[config.mk]
export PLATFORM = ihp-sg13g2
export DESIGN_NAME = disp_scan_mux
export DESIGN_NICKNAME = d
export VERILOG_FILES = /design/src/rtl/disp_scan_mux.sv
export SDC_FILE = /design/constraint.sdc
export NUM_CORES = 1
export LEC_CHECK = 0
export ABC_CLOCK_PERIOD_IN_PS = 5100
export BUFFER_PORTS_ARGS = -buffer_cell sg13g2_buf_4
export CAP_MARGIN = 20
export CORE_MARGIN = 24
export CORE_UTILIZATION = 55
export CTS_CLUSTER_DIAMETER = 100
export DETAILED_ROUTE_END_ITERATION = 16
export GPL_ROUTABILITY_DRIVEN = 0
export HOLD_SLACK_MARGIN = 0.02
export PLACE_DENSITY = 0.8
export REMOVE_ABC_BUFFERS = 1
export SLEW_MARGIN = 20
export SYNTH_ARGS = -nofsm -noshare
export SYNTH_HDL_FRONTEND = slang
export SYNTH_SLANG_ARGS = --single-unit
[constraint.sdc]
create_clock -name clk -period 5.1 [get_ports clk]
set_input_delay 0 -clock clk [delete_from_list [all_inputs] [get_ports clk]]
set_output_delay 0 -clock clk [all_outputs]
set_load 0.005 [all_outputs]
[src/rtl/disp_scan_mux.sv]
// Time-multiplexed 7-segment driver: latches a hex word, scans one digit per slot.
// Optional decimal-point support is enabled by defining DISP_DP_EN.
module disp_scan_mux #(
  parameter int NUM_DIGITS     = 4,
  parameter int SCAN_DIV       = 50000,
  parameter int BLANK_CYC      = 8,
  parameter int SEG_ACTIVE_LOW = 0,
  parameter int AN_ACTIVE_LOW  = 1
) (
  input  logic                    clk,
  input  logic                    rst,
  input  logic [4*NUM_DIGITS-1:0] value,
  input  logic                    load,
  input  logic                    blank_lz,
`ifdef DISP_DP_EN
  input  logic [NUM_DIGITS-1:0]   dp_in,
  output logic                    dp,
`endif
  output logic [6:0]              seg,
  output logic [NUM_DIGITS-1:0]   an
);

  localparam int TW   = $clog2(SCAN_DIV);
  localparam int IDXW = (NUM_DIGITS > 1) ? $clog2(NUM_DIGITS) : 1;
  localparam logic [6:0]            SEG_INV = (SEG_ACTIVE_LOW != 0) ? 7'h7F : 7'h00;
  localparam logic [NUM_DIGITS-1:0] AN_INV  = (AN_ACTIVE_LOW != 0) ? '1 : '0;
`ifdef DISP_DP_EN
  localparam logic                  DP_INV  = (SEG_ACTIVE_LOW != 0);
`endif

  generate
    if (NUM_DIGITS < 1) begin : g_chk_digits
      $fatal(1, "disp_scan_mux: NUM_DIGITS must be >= 1");
    end
    if (SCAN_DIV < 2) begin : g_chk_div
      $fatal(1, "disp_scan_mux: SCAN_DIV must be >= 2");
    end
    if (BLANK_CYC < 0 || BLANK_CYC >= SCAN_DIV) begin : g_chk_blank
      $fatal(1, "disp_scan_mux: BLANK_CYC must be in 0..SCAN_DIV-1");
    end
  endgenerate

  logic [TW-1:0]           tick_cnt, tick_nxt;
  logic [IDXW-1:0]         digit_idx, digit_nxt;
  logic [4*NUM_DIGITS-1:0] value_q;
  logic [NUM_DIGITS-1:0]   lz;
  logic [3:0]              nib;
  logic                    blanking, sup, all_zero;
  logic [6:0]              seg_raw;
  logic [NUM_DIGITS-1:0]   an_raw;
`ifdef DISP_DP_EN
  logic [NUM_DIGITS-1:0]   dp_q;
  logic                    dp_req, dp_raw;
`endif

  function automatic logic [6:0] decode(input logic [3:0] n);
    case (n)
      4'h0: decode = 7'b1111110;
      4'h1: decode = 7'b0110000;
      4'h2: decode = 7'b1101101;
      4'h3: decode = 7'b1111001;
      4'h4: decode = 7'b0110011;
      4'h5: decode = 7'b1011011;
      4'h6: decode = 7'b1011111;
      4'h7: decode = 7'b1110000;
      4'h8: decode = 7'b1111111;
      4'h9: decode = 7'b1111011;
      4'hA: decode = 7'b1110111;
      4'hB: decode = 7'b0011111;
      4'hC: decode = 7'b1001110;
      4'hD: decode = 7'b0111101;
      4'hE: decode = 7'b1001111;
      default: decode = 7'b1000111;
    endcase
  endfunction

  always_comb begin
    tick_nxt  = tick_cnt + 1'b1;
    digit_nxt = digit_idx;
    if (tick_cnt == TW'(SCAN_DIV - 1)) begin
      tick_nxt = '0;
      if (NUM_DIGITS > 1)
        digit_nxt = (digit_idx == IDXW'(NUM_DIGITS - 1)) ? '0 : digit_idx + 1'b1;
    end
  end

  // lz[i] marks digit i as a leading zero: it and every digit above it are zero
  always_comb begin
    lz       = '0;
    all_zero = 1'b1;
    for (int i = NUM_DIGITS - 1; i >= 1; i--) begin
      all_zero = all_zero & (value_q[4*i +: 4] == 4'h0);
      lz[i]    = all_zero;
    end
  end

  // Outputs are computed for the slot position the counters move to on this edge
  always_comb begin
    nib = 4'h0;
    for (int i = 0; i < NUM_DIGITS; i++)
      if (digit_nxt == IDXW'(i)) nib = value_q[4*i +: 4];
    blanking = (BLANK_CYC > 0) && (tick_nxt < TW'(BLANK_CYC));
    sup      = blank_lz && lz[digit_nxt];
    an_raw   = '0;
    seg_raw  = '0;
`ifdef DISP_DP_EN
    dp_req = dp_q[digit_nxt];
    dp_raw = 1'b0;
    if (!blanking) begin
      if (!sup || dp_req) an_raw[digit_nxt] = 1'b1;
      if (!sup) seg_raw = decode(nib);
      dp_raw = dp_req;
    end
`else
    if (!blanking && !sup) begin
      an_raw[digit_nxt] = 1'b1;
      seg_raw           = decode(nib);
    end
`endif
  end

  always_ff @(posedge clk) begin
    if (rst) begin
      tick_cnt  <= '0;
      digit_idx <= '0;
      value_q   <= '0;
      seg       <= SEG_INV;
      an        <= AN_INV;
`ifdef DISP_DP_EN
      dp_q      <= '0;
      dp        <= DP_INV;
`endif
    end else begin
      tick_cnt  <= tick_nxt;
      digit_idx <= digit_nxt;
      if (load) value_q <= value;
      seg       <= seg_raw ^ SEG_INV;
      an        <= an_raw ^ AN_INV;
`ifdef DISP_DP_EN
      if (load) dp_q <= dp_in;
      dp        <= dp_raw ^ DP_INV;
`endif
    end
  end

endmodule
[ihp-sg13g2_excerpts/config.mk]
# Some lines of ihp-sg13g2/config.mk
# A value set with ?= is a default, which the design's own settings replace.
export DONT_USE_CELLS += \
sg13g2_lgcp_1 \
sg13g2_sighold \
sg13g2_slgcp_1 \
sg13g2_dfrbp_2
export IO_PLACER_V ?= Metal2
export IO_PLACER_H ?= Metal3
export MIN_ROUTING_LAYER    ?= Metal2
export MAX_ROUTING_LAYER    ?= Metal5
[ihp-sg13g2_excerpts/tech.lef]
# Some lines of ihp-sg13g2/lef/sg13g2_tech.lef
LAYER Metal2
  TYPE ROUTING ;
  DIRECTION VERTICAL ;
  PITCH 0.48 ;
  WIDTH 0.20 ;
END Metal2
LAYER Metal3
  TYPE ROUTING ;
  DIRECTION HORIZONTAL ;
  PITCH 0.42 ;
  WIDTH 0.20 ;
END Metal3
LAYER Metal4
  TYPE ROUTING ;
  DIRECTION VERTICAL ;
  PITCH 0.48 ;
  WIDTH 0.20 ;
END Metal4
LAYER Metal5
  TYPE ROUTING ;
  DIRECTION HORIZONTAL ;
  PITCH 0.42 ;
  WIDTH 0.20 ;
END Metal5
# Some lines of ihp-sg13g2/lef/sg13g2_stdcell.lef
SITE CoreSite
  CLASS CORE ;
  SIZE 0.48 BY 3.78 ;
END CoreSite
[ihp-sg13g2_excerpts/setRC.tcl]
# Some lines of ihp-sg13g2/setRC.tcl
# kohm/um and pF/um, for estimates until the routed wires are extracted.
set_layer_rc -layer Metal2 -resistance 2.53519E-03 -capacitance 1.69121E-04
set_layer_rc -layer Metal3 -resistance 1.54329E-03 -capacitance 1.82832E-04
set_layer_rc -layer Metal4 -resistance 6.31424E-04 -capacitance 1.66454E-04
set_layer_rc -layer Metal5 -resistance 6.84051E-04 -capacitance 8.57431E-05
set_wire_rc -signal -resistance 2.07259E-03 -capacitance 1.73072E-04
set_wire_rc -clock -resistance 2.48603E-03 -capacitance 1.44812E-04
[ihp-sg13g2_excerpts/cells.lib]
/* Excerpt of the cell library that the flow read, with its values unchanged. Cells: for some kinds
   of gate, the type with the most instances after synthesis of the first run. Some cells of the
   worst setup path after layout of the first run are included. Delay tables are given for some arcs
   of that path, cut to the rows and columns near its slews and loads. Where several tables fit an
   arc's edges, the slowest sets its delay; tables that set no delay on this path are left out. The
   other tables are samples, cut to their first index points. Other cells, attributes and tables are
   omitted. */
/* ihp-sg13g2/lib/sg13g2_stdcell_typ_1p20V_25C.lib */
library (sg13g2_stdcell_typ_1p20V_25C) {
  delay_model : table_lookup;
  capacitive_load_unit (1,pf);
  leakage_power_unit : "1pW";
  time_unit : "1ns";
  voltage_unit : "1V";
  nom_temperature : 25;
  nom_voltage : 1.2;
  operating_conditions (sg13g2_stdcell_typ_1p20V_25C) {
    process : 1;
    temperature : 25;
    voltage : 1.2;
  }
  power_lut_template (POWER_7x7ds1) {
    variable_1 : input_transition_time;
    variable_2 : total_output_net_capacitance;
  }
  lu_table_template (TIMING_DELAY_7x7ds1) {
    variable_1 : input_net_transition;
    variable_2 : total_output_net_capacitance;
  }
  power_lut_template (passive_POWER_7x1ds1) {
    variable_1 : input_transition_time;
  }
  cell (sg13g2_a21oi_1) {
    area : 9.072;
    cell_leakage_power : 114.477;
    pin (Y) {
      direction : "output";
      function : "!((A1*A2)+B1)";
      internal_power () {
        related_pin : "B1";
        rise_power (POWER_7x7ds1) {
          index_1 ("0.0186, 0.0966");
          index_2 ("0.001, 0.0234, 0.039");
          values ( \
            "0.00220478, 0.00264468, 0.0026041", \
            "0.00214634, 0.00240001, 0.00244723" \
          );
        }
      }
    }
    pin (A1) {
      direction : "input";
      capacitance : 0.00301392;
    }
    pin (A2) {
      direction : "input";
      capacitance : 0.00304949;
    }
    pin (B1) {
      direction : "input";
      capacitance : 0.00287829;
    }
  }
  cell (sg13g2_a221oi_1) {
    area : 14.5152;
    pin (Y) {
      direction : "output";
      function : "!((A1*A2)+(B1*B2)+C1)";
      timing () {
        related_pin : "A2";
        timing_sense : negative_unate;
        timing_type : combinational;
        when : "(A1 * B1 * !B2 * !C1)";
        cell_rise (TIMING_DELAY_7x7ds1) {
          index_1 ("0.0186, 0.0966, 0.174, 0.3294");
          index_2 ("0.001, 0.0234, 0.039");
          values ( \
            "0.118621, 0.318279, 0.455509", \
            "0.148888, 0.349803, 0.48724", \
            "0.16945, 0.373222, 0.510878", \
            "0.200227, 0.415539, 0.554807" \
          );
        }
      }
    }
    pin (A1) {
      direction : "input";
      capacitance : 0.00296655;
    }
    pin (A2) {
      direction : "input";
      capacitance : 0.00300247;
    }
    pin (B1) {
      direction : "input";
      capacitance : 0.00292453;
    }
    pin (B2) {
      direction : "input";
      capacitance : 0.00302059;
    }
    pin (C1) {
      direction : "input";
      capacitance : 0.0028559;
    }
  }
  cell (sg13g2_and2_1) {
    area : 9.072;
    pin (X) {
      direction : "output";
      function : "(A*B)";
      timing () {
        related_pin : "B";
        timing_sense : positive_unate;
        timing_type : combinational;
        cell_rise (TIMING_DELAY_7x7ds1) {
          index_1 ("0.174, 0.3294");
          index_2 ("0.0234, 0.039");
          values ( \
            "0.19369, 0.237393", \
            "0.226618, 0.270243" \
          );
        }
      }
    }
    pin (A) {
      direction : "input";
      capacitance : 0.00254256;
    }
    pin (B) {
      direction : "input";
      capacitance : 0.00253612;
    }
  }
  cell (sg13g2_buf_1) {
    area : 7.2576;
    pin (X) {
      direction : "output";
      function : "A";
      timing () {
        related_pin : "A";
        timing_sense : positive_unate;
        timing_type : combinational;
        cell_rise (TIMING_DELAY_7x7ds1) {
          index_1 ("0.0966, 0.174, 0.3294");
          index_2 ("0.0234, 0.039");
          values ( \
            "0.149228, 0.192875", \
            "0.170779, 0.214343", \
            "0.202704, 0.246186" \
          );
        }
      }
    }
    pin (A) {
      direction : "input";
      capacitance : 0.00226339;
    }
  }
  cell (sg13g2_dfrbpq_1) {
    area : 48.9888;
    cell_leakage_power : 510.516;
    pin (Q) {
      direction : "output";
      function : "IQ";
    }
    pin (CLK) {
      direction : "input";
      capacitance : 0.00276968;
      internal_power () {
        rise_power (passive_POWER_7x1ds1) {
          index_1 ("0.0186, 0.0966");
          values ( \
            "0.0110468, 0.0106605" \
          );
        }
      }
    }
    pin (D) {
      direction : "input";
      capacitance : 0.00141962;
    }
    pin (RESET_B) {
      direction : "input";
      capacitance : 0.00508666;
    }
    ff (IQ,IQN) {
      clear : "RESET_B'";
      clocked_on : "CLK";
      next_state : "D";
    }
  }
  cell (sg13g2_inv_1) {
    area : 5.4432;
    cell_leakage_power : 63.0032;
    pin (Y) {
      direction : "output";
      function : "!(A)";
    }
    pin (A) {
      direction : "input";
      capacitance : 0.00286745;
    }
  }
  cell (sg13g2_mux2_1) {
    area : 18.144;
    pin (X) {
      direction : "output";
      function : "(!S*A0)+(S*A1)";
      timing () {
        related_pin : "A0";
        timing_sense : positive_unate;
        timing_type : combinational;
        cell_fall (TIMING_DELAY_7x7ds1) {
          index_1 ("0.0186, 0.0966");
          index_2 ("0.001, 0.0234");
          values ( \
            "0.0971854, 0.171616", \
            "0.128783, 0.204304" \
          );
        }
      }
    }
    pin (A0) {
      direction : "input";
      capacitance : 0.00278055;
    }
    pin (A1) {
      direction : "input";
      capacitance : 0.00288461;
    }
    pin (S) {
      direction : "input";
      capacitance : 0.00505031;
    }
  }
  cell (sg13g2_nand2_1) {
    area : 7.2576;
    cell_leakage_power : 81.2456;
    pin (Y) {
      direction : "output";
      function : "!(A*B)";
    }
    pin (A) {
      direction : "input";
      capacitance : 0.00288593;
    }
    pin (B) {
      direction : "input";
      capacitance : 0.00297812;
    }
  }
  cell (sg13g2_nand4_1) {
    area : 10.8864;
    pin (Y) {
      direction : "output";
      function : "!(A*B*C*D)";
      timing () {
        related_pin : "D";
        timing_sense : negative_unate;
        timing_type : combinational;
        cell_fall (TIMING_DELAY_7x7ds1) {
          index_1 ("0.0186, 0.0966");
          index_2 ("0.001, 0.0234");
          values ( \
            "0.0829563, 0.26089", \
            "0.108794, 0.289985" \
          );
        }
      }
    }
    pin (A) {
      direction : "input";
      capacitance : 0.00287103;
    }
    pin (B) {
      direction : "input";
      capacitance : 0.00301034;
    }
    pin (C) {
      direction : "input";
      capacitance : 0.00302907;
    }
    pin (D) {
      direction : "input";
      capacitance : 0.00299934;
    }
  }
  cell (sg13g2_nor2_1) {
    area : 7.2576;
    cell_leakage_power : 82.9235;
    pin (Y) {
      direction : "output";
      function : "!(A+B)";
    }
    pin (A) {
      direction : "input";
      capacitance : 0.00304068;
    }
    pin (B) {
      direction : "input";
      capacitance : 0.00291906;
    }
  }
  cell (sg13g2_nor2b_1) {
    area : 9.072;
    pin (Y) {
      direction : "output";
      function : "!(A+!B_N)";
      timing () {
        related_pin : "A";
        timing_sense : negative_unate;
        timing_type : combinational;
        cell_fall (TIMING_DELAY_7x7ds1) {
          index_1 ("0.0186, 0.0966, 0.174, 0.3294");
          index_2 ("0.001, 0.0234");
          values ( \
            "0.0218649, 0.0737125", \
            "0.0430792, 0.119788", \
            "0.0544813, 0.15415", \
            "0.0687593, 0.205549" \
          );
        }
      }
    }
    pin (A) {
      direction : "input";
      capacitance : 0.00292348;
    }
    pin (B_N) {
      direction : "input";
      capacitance : 0.00226593;
    }
  }
  cell (sg13g2_o21ai_1) {
    area : 9.072;
    pin (Y) {
      direction : "output";
      function : "!((A1+A2)*B1)";
      timing () {
        related_pin : "A1";
        timing_sense : negative_unate;
        timing_type : combinational;
        cell_fall (TIMING_DELAY_7x7ds1) {
          index_1 ("0.0186, 0.0966, 0.174");
          index_2 ("0.001, 0.0234");
          values ( \
            "0.0463427, 0.141384", \
            "0.0732122, 0.176555", \
            "0.089886, 0.206298" \
          );
        }
      }
    }
    pin (A1) {
      direction : "input";
      capacitance : 0.00337155;
    }
    pin (A2) {
      direction : "input";
      capacitance : 0.0033406;
    }
    pin (B1) {
      direction : "input";
      capacitance : 0.00320963;
    }
  }
}
# The excerpt's cells in the synthesized netlist of the first run
[synth_cells_by_type] cell_type="dfrbpq_1" n=45 area_um2=2204.5
[synth_cells_by_type] cell_type="a21oi_1" n=26 area_um2=235.9
[synth_cells_by_type] cell_type="nand2_1" n=24 area_um2=174.2
[synth_cells_by_type] cell_type="nor2_1" n=16 area_um2=116.1
[synth_cells_by_type] cell_type="inv_1" n=13 area_um2=70.8
[synth_cells_by_type] cell_type="a221oi_1" n=10 area_um2=145.2
[synth_cells_by_type] cell_type="and2_1" n=10 area_um2=90.7
[synth_cells_by_type] cell_type="o21ai_1" n=9 area_um2=81.6
[synth_cells_by_type] cell_type="buf_1" n=9 area_um2=65.3
[synth_cells_by_type] cell_type="nand4_1" n=5 area_um2=54.4
[synth_cells_by_type] cell_type="nor2b_1" n=4 area_um2=36.3
[synth_cells_by_type] cell_type="mux2_1" n=2 area_um2=36.3
[synth_cells_by_type] cell_type="types not in the excerpt (20)" n=84 area_um2=977.9
[synth_cells_by_type] cell_type="all cells" n=257 area_um2=4289.2

# Slew, load and delay along the final worst setup path of the first run
# Loads are pin plus wire capacitance. Wire resistance can move a delay away from a plain table lookup.
[layout_path_start] path_type="register to register" launch_clk_at_ns=0.2246
[layout_arcs] cell_type="dfrbpq_1" arc="CLK -> Q" edge_in_out="rise -> rise" input_wire_delay_ns=0.0000 in_slew_ns=0.0456 fanout=4 output_load_pF=0.0194 arc_delay_ns=0.2231
[layout_arcs] cell_type="nand4_1" arc="D -> Y" edge_in_out="rise -> fall" input_wire_delay_ns=0.0001 in_slew_ns=0.0864 fanout=4 output_load_pF=0.0219 arc_delay_ns=0.2737
[layout_arcs] cell_type="nor4_2" arc="B -> Y" edge_in_out="fall -> rise" input_wire_delay_ns=0.0004 in_slew_ns=0.2676 fanout=6 output_load_pF=0.0242 arc_delay_ns=0.3095
[layout_arcs] cell_type="and2_1" arc="B -> X" edge_in_out="rise -> rise" input_wire_delay_ns=0.0001 in_slew_ns=0.2641 fanout=6 output_load_pF=0.0270 arc_delay_ns=0.2228
[layout_arcs] cell_type="o21ai_1" arc="A1 -> Y" edge_in_out="rise -> fall" input_wire_delay_ns=0.0001 in_slew_ns=0.1188 fanout=5 output_load_pF=0.0212 arc_delay_ns=0.1742
[layout_arcs] cell_type="a221oi_1" arc="A2 -> Y" edge_in_out="fall -> rise" input_wire_delay_ns=0.0003 in_slew_ns=0.1450 fanout=5 output_load_pF=0.0196 arc_delay_ns=0.3302
[layout_arcs] cell_type="buf_1" arc="A -> X" edge_in_out="rise -> rise" input_wire_delay_ns=0.0002 in_slew_ns=0.3030 fanout=7 output_load_pF=0.0326 arc_delay_ns=0.2228
[layout_arcs] cell_type="nor2b_1" arc="A -> Y" edge_in_out="rise -> fall" input_wire_delay_ns=0.0002 in_slew_ns=0.1397 fanout=2 output_load_pF=0.0071 arc_delay_ns=0.0737
[layout_arcs] cell_type="mux2_1" arc="A0 -> X" edge_in_out="fall -> fall" input_wire_delay_ns=0.0001 in_slew_ns=0.0497 fanout=1 output_load_pF=0.0051 arc_delay_ns=0.1236
[layout_arcs] cell_type="a221oi_1" arc="A2 -> Y" edge_in_out="fall -> rise" input_wire_delay_ns=0.0000 in_slew_ns=0.0420 fanout=1 output_load_pF=0.0019 arc_delay_ns=0.1358
[layout_path_end] t_arrival_ns=2.3156 t_required_ns=5.1889 setup_slack_ns=2.8733

==> reports/metrics.yaml, run 1 <==
global_route:
  grt_pass1_vias: 2114
  track_usage: 0.0629
  grt_overflow_total: 0
  grt_max_degree: 9
  grt_pass1_wl_um: 12900
  antenna_found_initial: 0
hold_path:
  min_path_type: "primary input to flip-flop"
  min-delay-start: "load"
floorplan:
  n_tap_cell: 0
  coreArea_mm2: 0.00730
  start_util: 0.587
  dieWidth_um: 136
  fp.dieH_um: 136
  rows: 22
  dieArea_mm2: 0.0186
  num_io_pins: 31
route:
  wirelength_um: 7830
  drt_iter0_drc: 159
  viasPerCell: 5.70
  postRouteAntennaNets: 0
  vias: 2082
  dr.pass1.iters: 5
  wire_per_inst_um: 21.5
  drc: 0
cells_and_area:
  finalNetCount: 384
  syn_to_final_growth_pct: 28.4
  antenna_cells: 0
  drive_gt1_frac: 0.115
cts:
  cts_tree: "done"
  cts_resized: 0
  cts-root-buf: "buf_4"
  path_clk_slew_ns: 0.05
  cts.path.max_buffers: 2
  cts-buffers-inserted: 9
  htreeDepth: 3
  ctsHoldBuffers: 22
  clk_latency_ns: 0.23
  clkSinkCount: 45
  cts_setup_buffers: 0
place:
  dp_hpwl_um: 5480
  pre_cts_slack_ns: 2.92
  port_buffers: 30
worst_setup_path:
  path_cells: "nand4_1, nor4_2, and2_1, o21ai_1, a221oi_1, buf_1, nor2b_1, mux2_1, a221oi_1"
  critPathMaxFanout: 7
  end_kind: "flip-flop"
  critPathSlowestCell: "a221oi_1"
  path_delay_family: "simple AND/OR/NAND/NOR gates"
  r2r-start: "tick_cnt[1]"
  crit_path_start: "tick_cnt[1]"
  path_class: "flip-flop to flip-flop"
  arrival_ns: 2.32
  critPathBufInv: 1
  max_stage_delay_ns: 0.33
  crit_path_start_kind: "flip-flop"
  path_common_cell: "a221oi_1"
  crit_required_ns: 5.19
sta:
  drv_fanout: 0
  max_freq_mhz: 449
  fin_crit_sh: 0.437
  rsz0062_at_grt: "no"
  max_slew_margin: 0.808
  finalSetupTns_ns: 0
  finalCriticalPeriod_ns: 2.23
  hold_violations: 0
  clock_skew_ns: 0.00536
  tightest_slew_ns: 0.481
  slew_viol_final: 0
  setup_ws_ns: 2.87
  finalSetupViolations: 0
job:
  maxCapViolCount: 0
outcome:
  status: "complete, no violations"
yosys:
  yosysTopAreaCellShare: 0.514
  postSynthAreaPerCell_um2: 16.7
  seq_area_frac_synth: 0.514
  yosysUniqueCellTypes: 32
  ys_ff_latch: 45
  yosysTopAreaCell: "dfrbpq_1"
  syn_inst: 257
  yosysWarnings: 1
  yosys_most_used_dff: "dfrbpq_1"
  yosys-top-cells-area: "dfrbpq_1, a21oi_1, nand2b_1"
  syn-cell-area_mm2: 0.00429
power:
  switching_power_w: 0.000106
  power.share.sequential: 0.712
  leakage_nw: 146
  max-vdd-ir-drop_mv: 0.958
  power_frac_clock: 0.212
  p_per_area_mw_per_mm2: 124
  pwr-share-comb: 0.077
  p_sw_frac: 0.155
  p_int_w: 0.000577
[kinds of logic (layout without fill, tap and decap cells)]
logic type / Yosys count / in the layout / synth area share
multiplexers: 2 / 2 / 0.00846
other: 1 / 45 / 0.00169
buffers and inverters: 28 / 92 / 0.0516
AND/OR/NAND/NOR: 110 / 110 / 0.232
AO/OA/AOI/OAI: 51 / 51 / 0.125
XOR/XNOR: 20 / 20 / 0.0677
flip-flops: 45 / 45 / 0.514
[placed cells by master (no fill, tap or decap)]
cell type and count:
and4_1 2, dlygate4sd3_1 22, nand2_1 24, nor4_1 3, and2_1 10, xor2_1 8
mux2_1 2, buf_1 15, a21oi_1 26, nand4_1 5, nor3_1 9, nand2b_1 21
nor2b_1 4, or2_2 1, xnor2_1 12, nand3b_1 3, o21ai_1 9, nor4_2 1
a22oi_1 2, a21o_1 4, a221oi_1 10, nand3_1 5, nor2_1 16, and3_1 1
buf_4 39, tiehi 45, nor2b_2 1, or3_1 3, or2_1 1, dfrbpq_1 45
inv_1 16
[area by class of cell]
cell class,count,area [µm²]
Clock buffer,9,131
Clock inverter,3,16.3
Fill cell,323,1800
Inverter,13,70.8
Multi-Input combinational cell,183,1860
Sequential cell,45,2200
Tie cell,45,327
Timing Repair Buffer,67,904
[tightest hold or removal path, cell delays in order]
cell and delay (ns):
buf_4 0.08, buf_1 0.11, nand2_1 0.05, a21oi_1 0.05
[final timing paths]
kind	endpoint	cells past startpoint	slack, ns
setup / recovery	seg[3]	9	2.87
hold / removal	value_q[5]	4	0.09
setup reg to reg	seg[3]	9	2.87
hold reg to reg	value_q[2]	2	0.31
[layer usage]
| metal | track usage | routed length (µm) |
|---|---|---|
| Metal2 | 0.171 | 4270 |
| Metal4 | 0 | 319 |
| Metal3 | 0.0905 | 3240 |
| Metal5 | 0 | 0 |
[cell usage after synthesis, types with 2 or more instances]
master / count
buf_2: 2
a21oi_1: 26
mux2_1: 2
and2_1: 10
nor2b_1: 4
xor2_1: 8
nor3_1: 9
nand4_1: 5
and4_1: 2
nor4_1: 3
dfrbpq_1: 45
or3_1: 3
buf_1: 9
nand2b_1: 21
nand3b_1: 3
buf_4: 3
a21o_1: 4
nor2_1: 16
o21ai_1: 9
a22oi_1: 2
a221oi_1: 10
xnor2_1: 12
nand3_1: 5
nand2_1: 24
inv_1: 13
[per-stage QoR]
stage | hold WS, ns | cell area (µm²) | util | power (W) | std cells
final | 0.0874 | 5510 | 0.754 | 0.000683 | 365
after global routing | 0.0798 | 5510 | 0.754 | 0.000706 | 365
after CTS | 0.0710 | 5510 | 0.754 | 0.000684 | 365
after detailed placement | 0.167 | 5000 | 0.685 | 0.000532 | 331
after global placement | 0.168 | 5000 | 0.685 | 0.000531 | 331
after floorplan | 0.0527 | 4460 | - | 0.000513 | 286
[sequential cells by signal (all words and copies together), names as in the netlist]
| register | flops |
|---|---|
| digit_idx | 2 |
| seg | 7 |
| tick_cnt | 16 |
| an | 4 |
| value_q | 16 |
[power by group through the flow]
stage,sequential (W),combinational [W],clock [W]
floorplan,0.000491,0.0000222,0
global placement,0.000492,0.0000390,0
detailed placement,0.000492,0.0000398,0
CTS,0.000486,0.0000501,0.000148
global route,0.000486,0.0000577,0.000163
finish,0.000486,0.0000524,0.000145
Power figures use the tool's default switching activity.
==> run 2, diff against run 1 <==
Settings changed: ABC_CLOCK_PERIOD_IN_PS 5100 to 2100.
Clock period 5.1 ns to 2.1 ns, I/O delays scaled along.
==> reports/metrics.yaml, run 2 (synthesized netlist as in run 1, its figures left out) <==
cells_and_area:
  multiInputGateArea_mm2: 0.00186  # unchanged
  antenna_cells: 0  # unchanged
  syn_to_final_growth_pct: 29.8
  final_cell_mix: "dfrbpq_1, tiehi, buf_4"
  reg_top3: "tick_cnt x16, value_q x16, seg x7"
  drive_gt1_frac: 0.118  # +0.00258
  finalNetCount: 393  # +2.3%
  regArea_mm2: 0.00220  # unchanged
  fillers: 298  # -7.7%
floorplan:
  dieArea_mm2: 0.0186  # unchanged
  rows: 22  # unchanged
  dieWidth_um: 136  # unchanged
  n_tap_cell: 0  # unchanged
  start_util: 0.587  # unchanged
  num_io_pins: 31  # unchanged
  coreArea_mm2: 0.00730  # unchanged
  fp.dieH_um: 136  # unchanged
cts:
  cts-root-buf: "buf_4"
  htreeDepth: 3  # unchanged
  path_clk_slew_ns: 0.04  # about the same
  clkSinkCount: 45  # unchanged
  cts-buffers-inserted: 9  # unchanged
  cts_tree: "done"
  cts.path.max_buffers: 2  # unchanged
  clk_latency_ns: 0.23  # about the same
sta:
  tightest_slew_ns: 0.417  # -0.0637 ns
  fin_crit_sh: 0.940  # +0.503
  max_freq_mhz: 507  # +13%
  drv_fanout: 0  # unchanged
  finalSetupTns_ns: 0  # unchanged
  finalCriticalPeriod_ns: 1.97  # -0.253 ns
  timing.hold.ws_ns: 0.111  # +0.0231 ns
  hold_violations: 0  # unchanged
  max_slew_margin: 0.834  # +0.0254
  finalSetupViolations: 0  # unchanged
  slew_viol_final: 0  # unchanged
  clock_skew_ns: 0.00699  # +0.00163 ns
route:
  drt_iter0_drc: 141  # -11%
  postRouteAntennaNets: 0  # unchanged
  vias: 2071  # -0.53%
  viasPerCell: 5.54  # -2.9%
  dr.pass1.iters: 4  # -1
  wire_per_inst_um: 20.5  # -4.6%
  drc: 0  # unchanged
  wirelength_um: 7660  # -2.2%
global_route:
  track_usage: 0.0591  # -0.00376
  antenna_found_initial: 0  # unchanged
  grt_overflow_total: 0  # unchanged
  grt_pass1_vias: 2000  # -5.4%
  grt_max_degree: 9  # unchanged
  grt_pass1_wl_um: 12200  # -5.4%
worst_setup_path:
  path_class: "flip-flop to flip-flop"
  end_kind: "flip-flop"
  arrival_ns: 2.06  # -0.26 ns
  critPathMaxFanout: 8  # +1
  crit_path_start_kind: "flip-flop"
  crit_required_ns: 2.18  # -3.01 ns
hold_path:
  min_path_type: "primary input to flip-flop"
outcome:
  status: "complete, no violations"
power:
  p_per_area_mw_per_mm2: 296  # +140%
  leakage_nw: 148  # +1.1%
  max-vdd-ir-drop_mv: 3.19  # +230%
place:
  port_buffers: 30  # unchanged
  dp_hpwl_um: 5550  # +1.3%
job:
  maxCapViolCount: 0  # unchanged
run 2: area by class of cell:
type                       count  share of cell area
multi-input combinational    183               0.333
timing repair buffer          76               0.173
tie                           45              0.0587
clock inverter                 3             0.00293
clock buffer                   9              0.0235
inverter                      13              0.0127
sequential                    45               0.396
run 2: worst paths after layout:
kind / from / end / slack, ns / depth (start not counted)
min: load / value_q[9] / 0.11 / 4
max reg2reg: tick_cnt[9] / seg[3] / 0.13 / 10
max: tick_cnt[9] / seg[3] / 0.13 / 10
min reg2reg: tick_cnt[0] / tick_cnt[0] / 0.32 / 1
run 2: repair_timing:
item                       CTS  global route
setup endpoints to repair    0             7
setup buffers                0             3
hold endpoints to repair    18             0
resized for setup            0             1
hold buffers                21             0
run 2: stage by stage:
| stage | power (W) | area [µm²] | utilization | setup slack, ns | std cells |
|---|---|---|---|---|---|
| after CTS | 0.00165 | 5540 | 0.759 | 0.118 | 371 |
| after floorplan | 0.00125 | 4460 | - | 0.00350 | 286 |
| after global placement | 0.00129 | 5050 | 0.692 | 0.269 | 338 |
| final | 0.00165 | 5570 | 0.762 | 0.126 | 374 |
| after detailed placement | 0.00129 | 5050 | 0.692 | 0.127 | 338 |
| after global routing | 0.00170 | 5570 | 0.762 | -0.00725 | 374 |
run 2: critical path, stage by stage, from the launching register on:
cell      delay, ns
dfrbpq_1       0.22
nand4_1        0.17
nor4_2         0.26
buf_1          0.13
and2_1         0.10
o21ai_1        0.14
a221oi_1       0.33
buf_2          0.21
nor2b_2        0.06
nand2b_1       0.08
a221oi_1       0.12
run 2: power by group:
part | switching, W | total [W] | internal (W)
clock network | 0.000179 | 0.000341 | 0.000162
registers | 0.0000105 | 0.00118 | 0.00117
logic | 0.0000556 | 0.000127 | 0.0000710
total | 0.000245 | 0.00165 | 0.00140
run 2: routing by layer:
layer	up-vias	GRT usage	wire length, µm
Metal1	1099	-	-
Metal2	912	0.156	4110
Metal3	60	0.0886	3290
Metal4	0	0	260
Metal5	-	0	0
==> run 3, diff against run 2 <==
Settings changed: ABC_AREA set to 1, PLACE_DENSITY 0.8 to 0.78.
==> reports/metrics.yaml, run 3 <==
global_route:
  grt_max_degree: 9  # unchanged
  grt_pass1_wl_um: 12900  # +6.3%
  grt_pass1_vias: 2271  # +14%
  grt_overflow_total: 0  # unchanged
  antenna_found_initial: 0  # unchanged
  track_usage: 0.0576  # -0.00151
yosys:
  yosysTopAreaCell: "dfrbpq_1"
  seq_area_frac_synth: 0.494  # -0.0199
  syn_inst: 323  # +26%
  yosys_most_used_dff: "dfrbpq_1"
  yosysWarnings: 1  # unchanged
  yosys-top-cells-area: "dfrbpq_1, nand2_1, nor2_1"
  yosysTopAreaCellShare: 0.494  # -0.0199
  yosysUniqueCellTypes: 24  # -25%
  ys_ff_latch: 45  # unchanged
  ys_top_cells_by_count: "nand2_1, nor2_1, dfrbpq_1, inv_1, nand3_1"
  postSynthAreaPerCell_um2: 13.8  # -17%
  syn-cell-area_mm2: 0.00446  # +4.0%
  yosysMostFrequentCell: "nand2_1"
worst_setup_path:
  crit_required_ns: 2.19  # about the same
  path_delay_family: "simple AND/OR/NAND/NOR gates"
  critPathSlowestCell: "dfrbpq_1"
  path_common_cell: "nand3_1"
  crit_path_start_kind: "flip-flop"
  arrival_ns: 1.92  # -0.14 ns
  critPathBufInv: 1  # -1
  end_kind: "flip-flop"
  critPathMaxFanout: 7  # -1
  path_class: "flip-flop to flip-flop"
  path_cells: "nand3_1, buf_4, nor3_2, nand3_1, nor2_2, nand3_1, nor2_2, nand4_1, xnor2_1, nand2_1, nand2_2, nand2_2, nor2_1"
  max_stage_delay_ns: 0.22  # -0.11 ns
sta:
  rsz0062_at_grt: "no"
  clock_skew_ns: 0.00839  # +0.00140 ns
  fin_crit_sh: 0.870  # -0.0697
  tightest_slew_ns: 0.240  # -0.177 ns
  slew_viol_final: 0  # unchanged
  drv_fanout: 0  # unchanged
  max_slew_margin: 0.904  # +0.0706
  finalSetupViolations: 0  # unchanged
  setup_ws_ns: 0.272  # +0.146 ns
  finalSetupTns_ns: 0  # unchanged
  max_freq_mhz: 547  # +8.0%
  hold_violations: 0  # unchanged
  finalCriticalPeriod_ns: 1.83  # -0.146 ns
cts:
  clkSinkCount: 45  # unchanged
  cts-root-buf: "buf_4"
  cts_tree: "done"
  htreeDepth: 3  # unchanged
  clk_latency_ns: 0.23  # about the same
  path_clk_slew_ns: 0.05  # about the same
  cts.path.max_buffers: 2  # unchanged
  cts-buffers-inserted: 9  # unchanged
floorplan:
  n_tap_cell: 0  # unchanged
  dieWidth_um: 138  # +1.3%
  dieArea_mm2: 0.0191  # +2.6%
  start_util: 0.572  # -0.0155
  coreArea_mm2: 0.00780  # +6.8%
  num_io_pins: 31  # unchanged
  fp.dieH_um: 138  # +1.3%
  rows: 23  # +4.5%
power:
  max-vdd-ir-drop_mv: 4.45  # +40%
  leakage_nw: 162  # +9.6%
  p_per_area_mw_per_mm2: 290  # -1.9%
  finalPower_w: 0.00165  # +0.25%
cells_and_area:
  antenna_cells: 0  # unchanged
  finalNetCount: 452  # +15%
  syn_to_final_growth_pct: 27.6
  fin_util: 0.729  # -0.0329
  fillers: 376  # +26%
  reg_top3: "tick_cnt x16, value_q x16, seg x7"
  fin_cells: 433  # +16%
  final_common_cell: "nand2_1"
  drive_gt1_frac: 0.141  # +0.0232
  final_cell_mix: "nand2_1, nor2_1, dfrbpq_1, tiehi"
outcome:
  status: "complete, no violations"
route:
  postRouteAntennaNets: 0  # unchanged
  drc: 0  # unchanged
  viasPerCell: 5.11  # -7.7%
  drt_iter0_drc: 90  # -36%
  vias: 2213  # +6.9%
  wire_per_inst_um: 18.1  # -12%
  dr.pass1.iters: 4  # unchanged
  wirelength_um: 7830  # +2.2%
place:
  dp_hpwl_um: 6090  # +9.7%
  pre_cts_slack_ns: 0.232  # +0.105 ns
  port_buffers: 30  # unchanged
  dp.cells: 399  # +18%
hold_path:
  min_path_type: "primary input to flip-flop"
job:
  maxCapViolCount: 0  # unchanged
run 3: changes by cell type in the layout (fill, tap and decap cells not counted), moves of 10 or more:
cell / previous run / this run
nor2_1: 16 / 51
nand2_1: 24 / 57
nand3_1: 5 / 35
inv_1: 16 / 41
nand2b_1: 21 / 2
xnor2_1: 12 / 1
and2_1: 10 / 0
buf_1: 23 / 13
run 3: final timing paths:
path                             startpoint  slack [ns]  depth (start not counted)          end
worst min-delay path                   load        0.02                          3   value_q[9]
worst max register to register  tick_cnt[0]        0.27                         13       seg[5]
worst min register to register  tick_cnt[0]        0.30                          1  tick_cnt[0]
worst max-delay path            tick_cnt[0]        0.27                         13       seg[5]
run 3: cell families (layout without fill, tap and decap cells):
family                 Yosys count  after routing  synth area share
other                            1             45           0.00163
buffers and inverters           48            114            0.0659
AND/OR/NAND/NOR                185            185             0.345
AO/OA/AOI/OAI                   42             42            0.0866
flip-flops                      45             45             0.494
XOR/XNOR                         2              2           0.00651
run 3: repair_timing:
item | in CTS | in global routing
endpoints found under the setup margin | 0 | 6
gates resized for setup | 0 | 0
setup buffers | 0 | 5
hold buffers | 17 | 0
hold endpoints to repair | 16 | 0
run 3: per-stage QoR:
step                      hold slack [ns]  instance area (µm²)
after floorplan                    0.0559                 4710
after global placement              0.166                 5220
after detailed placement            0.166                 5220
after CTS                          0.0250                 5640
after global routing               0.0201                 5690
final                              0.0236                 5690
run 3: layer usage:
metal   GRT usage  share of wire  wire length [µm]
Metal2      0.145           0.54              4240
Metal3     0.0913           0.45              3510
Metal4          0         0.0096                75
Metal5          0              0                 0
run 3: area by class of cell:
class                           count  area, µm²  area share
Tie cell                           45        327      0.0574
Sequential cell                    45       2200       0.387
Inverter                           40        221      0.0389
Timing Repair Buffer               62        836       0.147
Clock inverter                      3       16.3     0.00287
Multi-Input combinational cell    229       1960       0.344
Clock buffer                        9        131      0.0230
run 3: power by group:
part | total, W | internal [W] | switching (W)
clock | 0.000340 | 0.000162 | 0.000178
combinational | 0.000131 | 0.0000635 | 0.0000679
sequential | 0.00118 | 0.00117 | 0.00000855
total | 0.00165 | 0.00140 | 0.000254
run 3: tightest hold or removal path, cell delays in order:
cell	delay, ns
buf_4	0.06
inv_1	0.08
a21oi_1	0.08
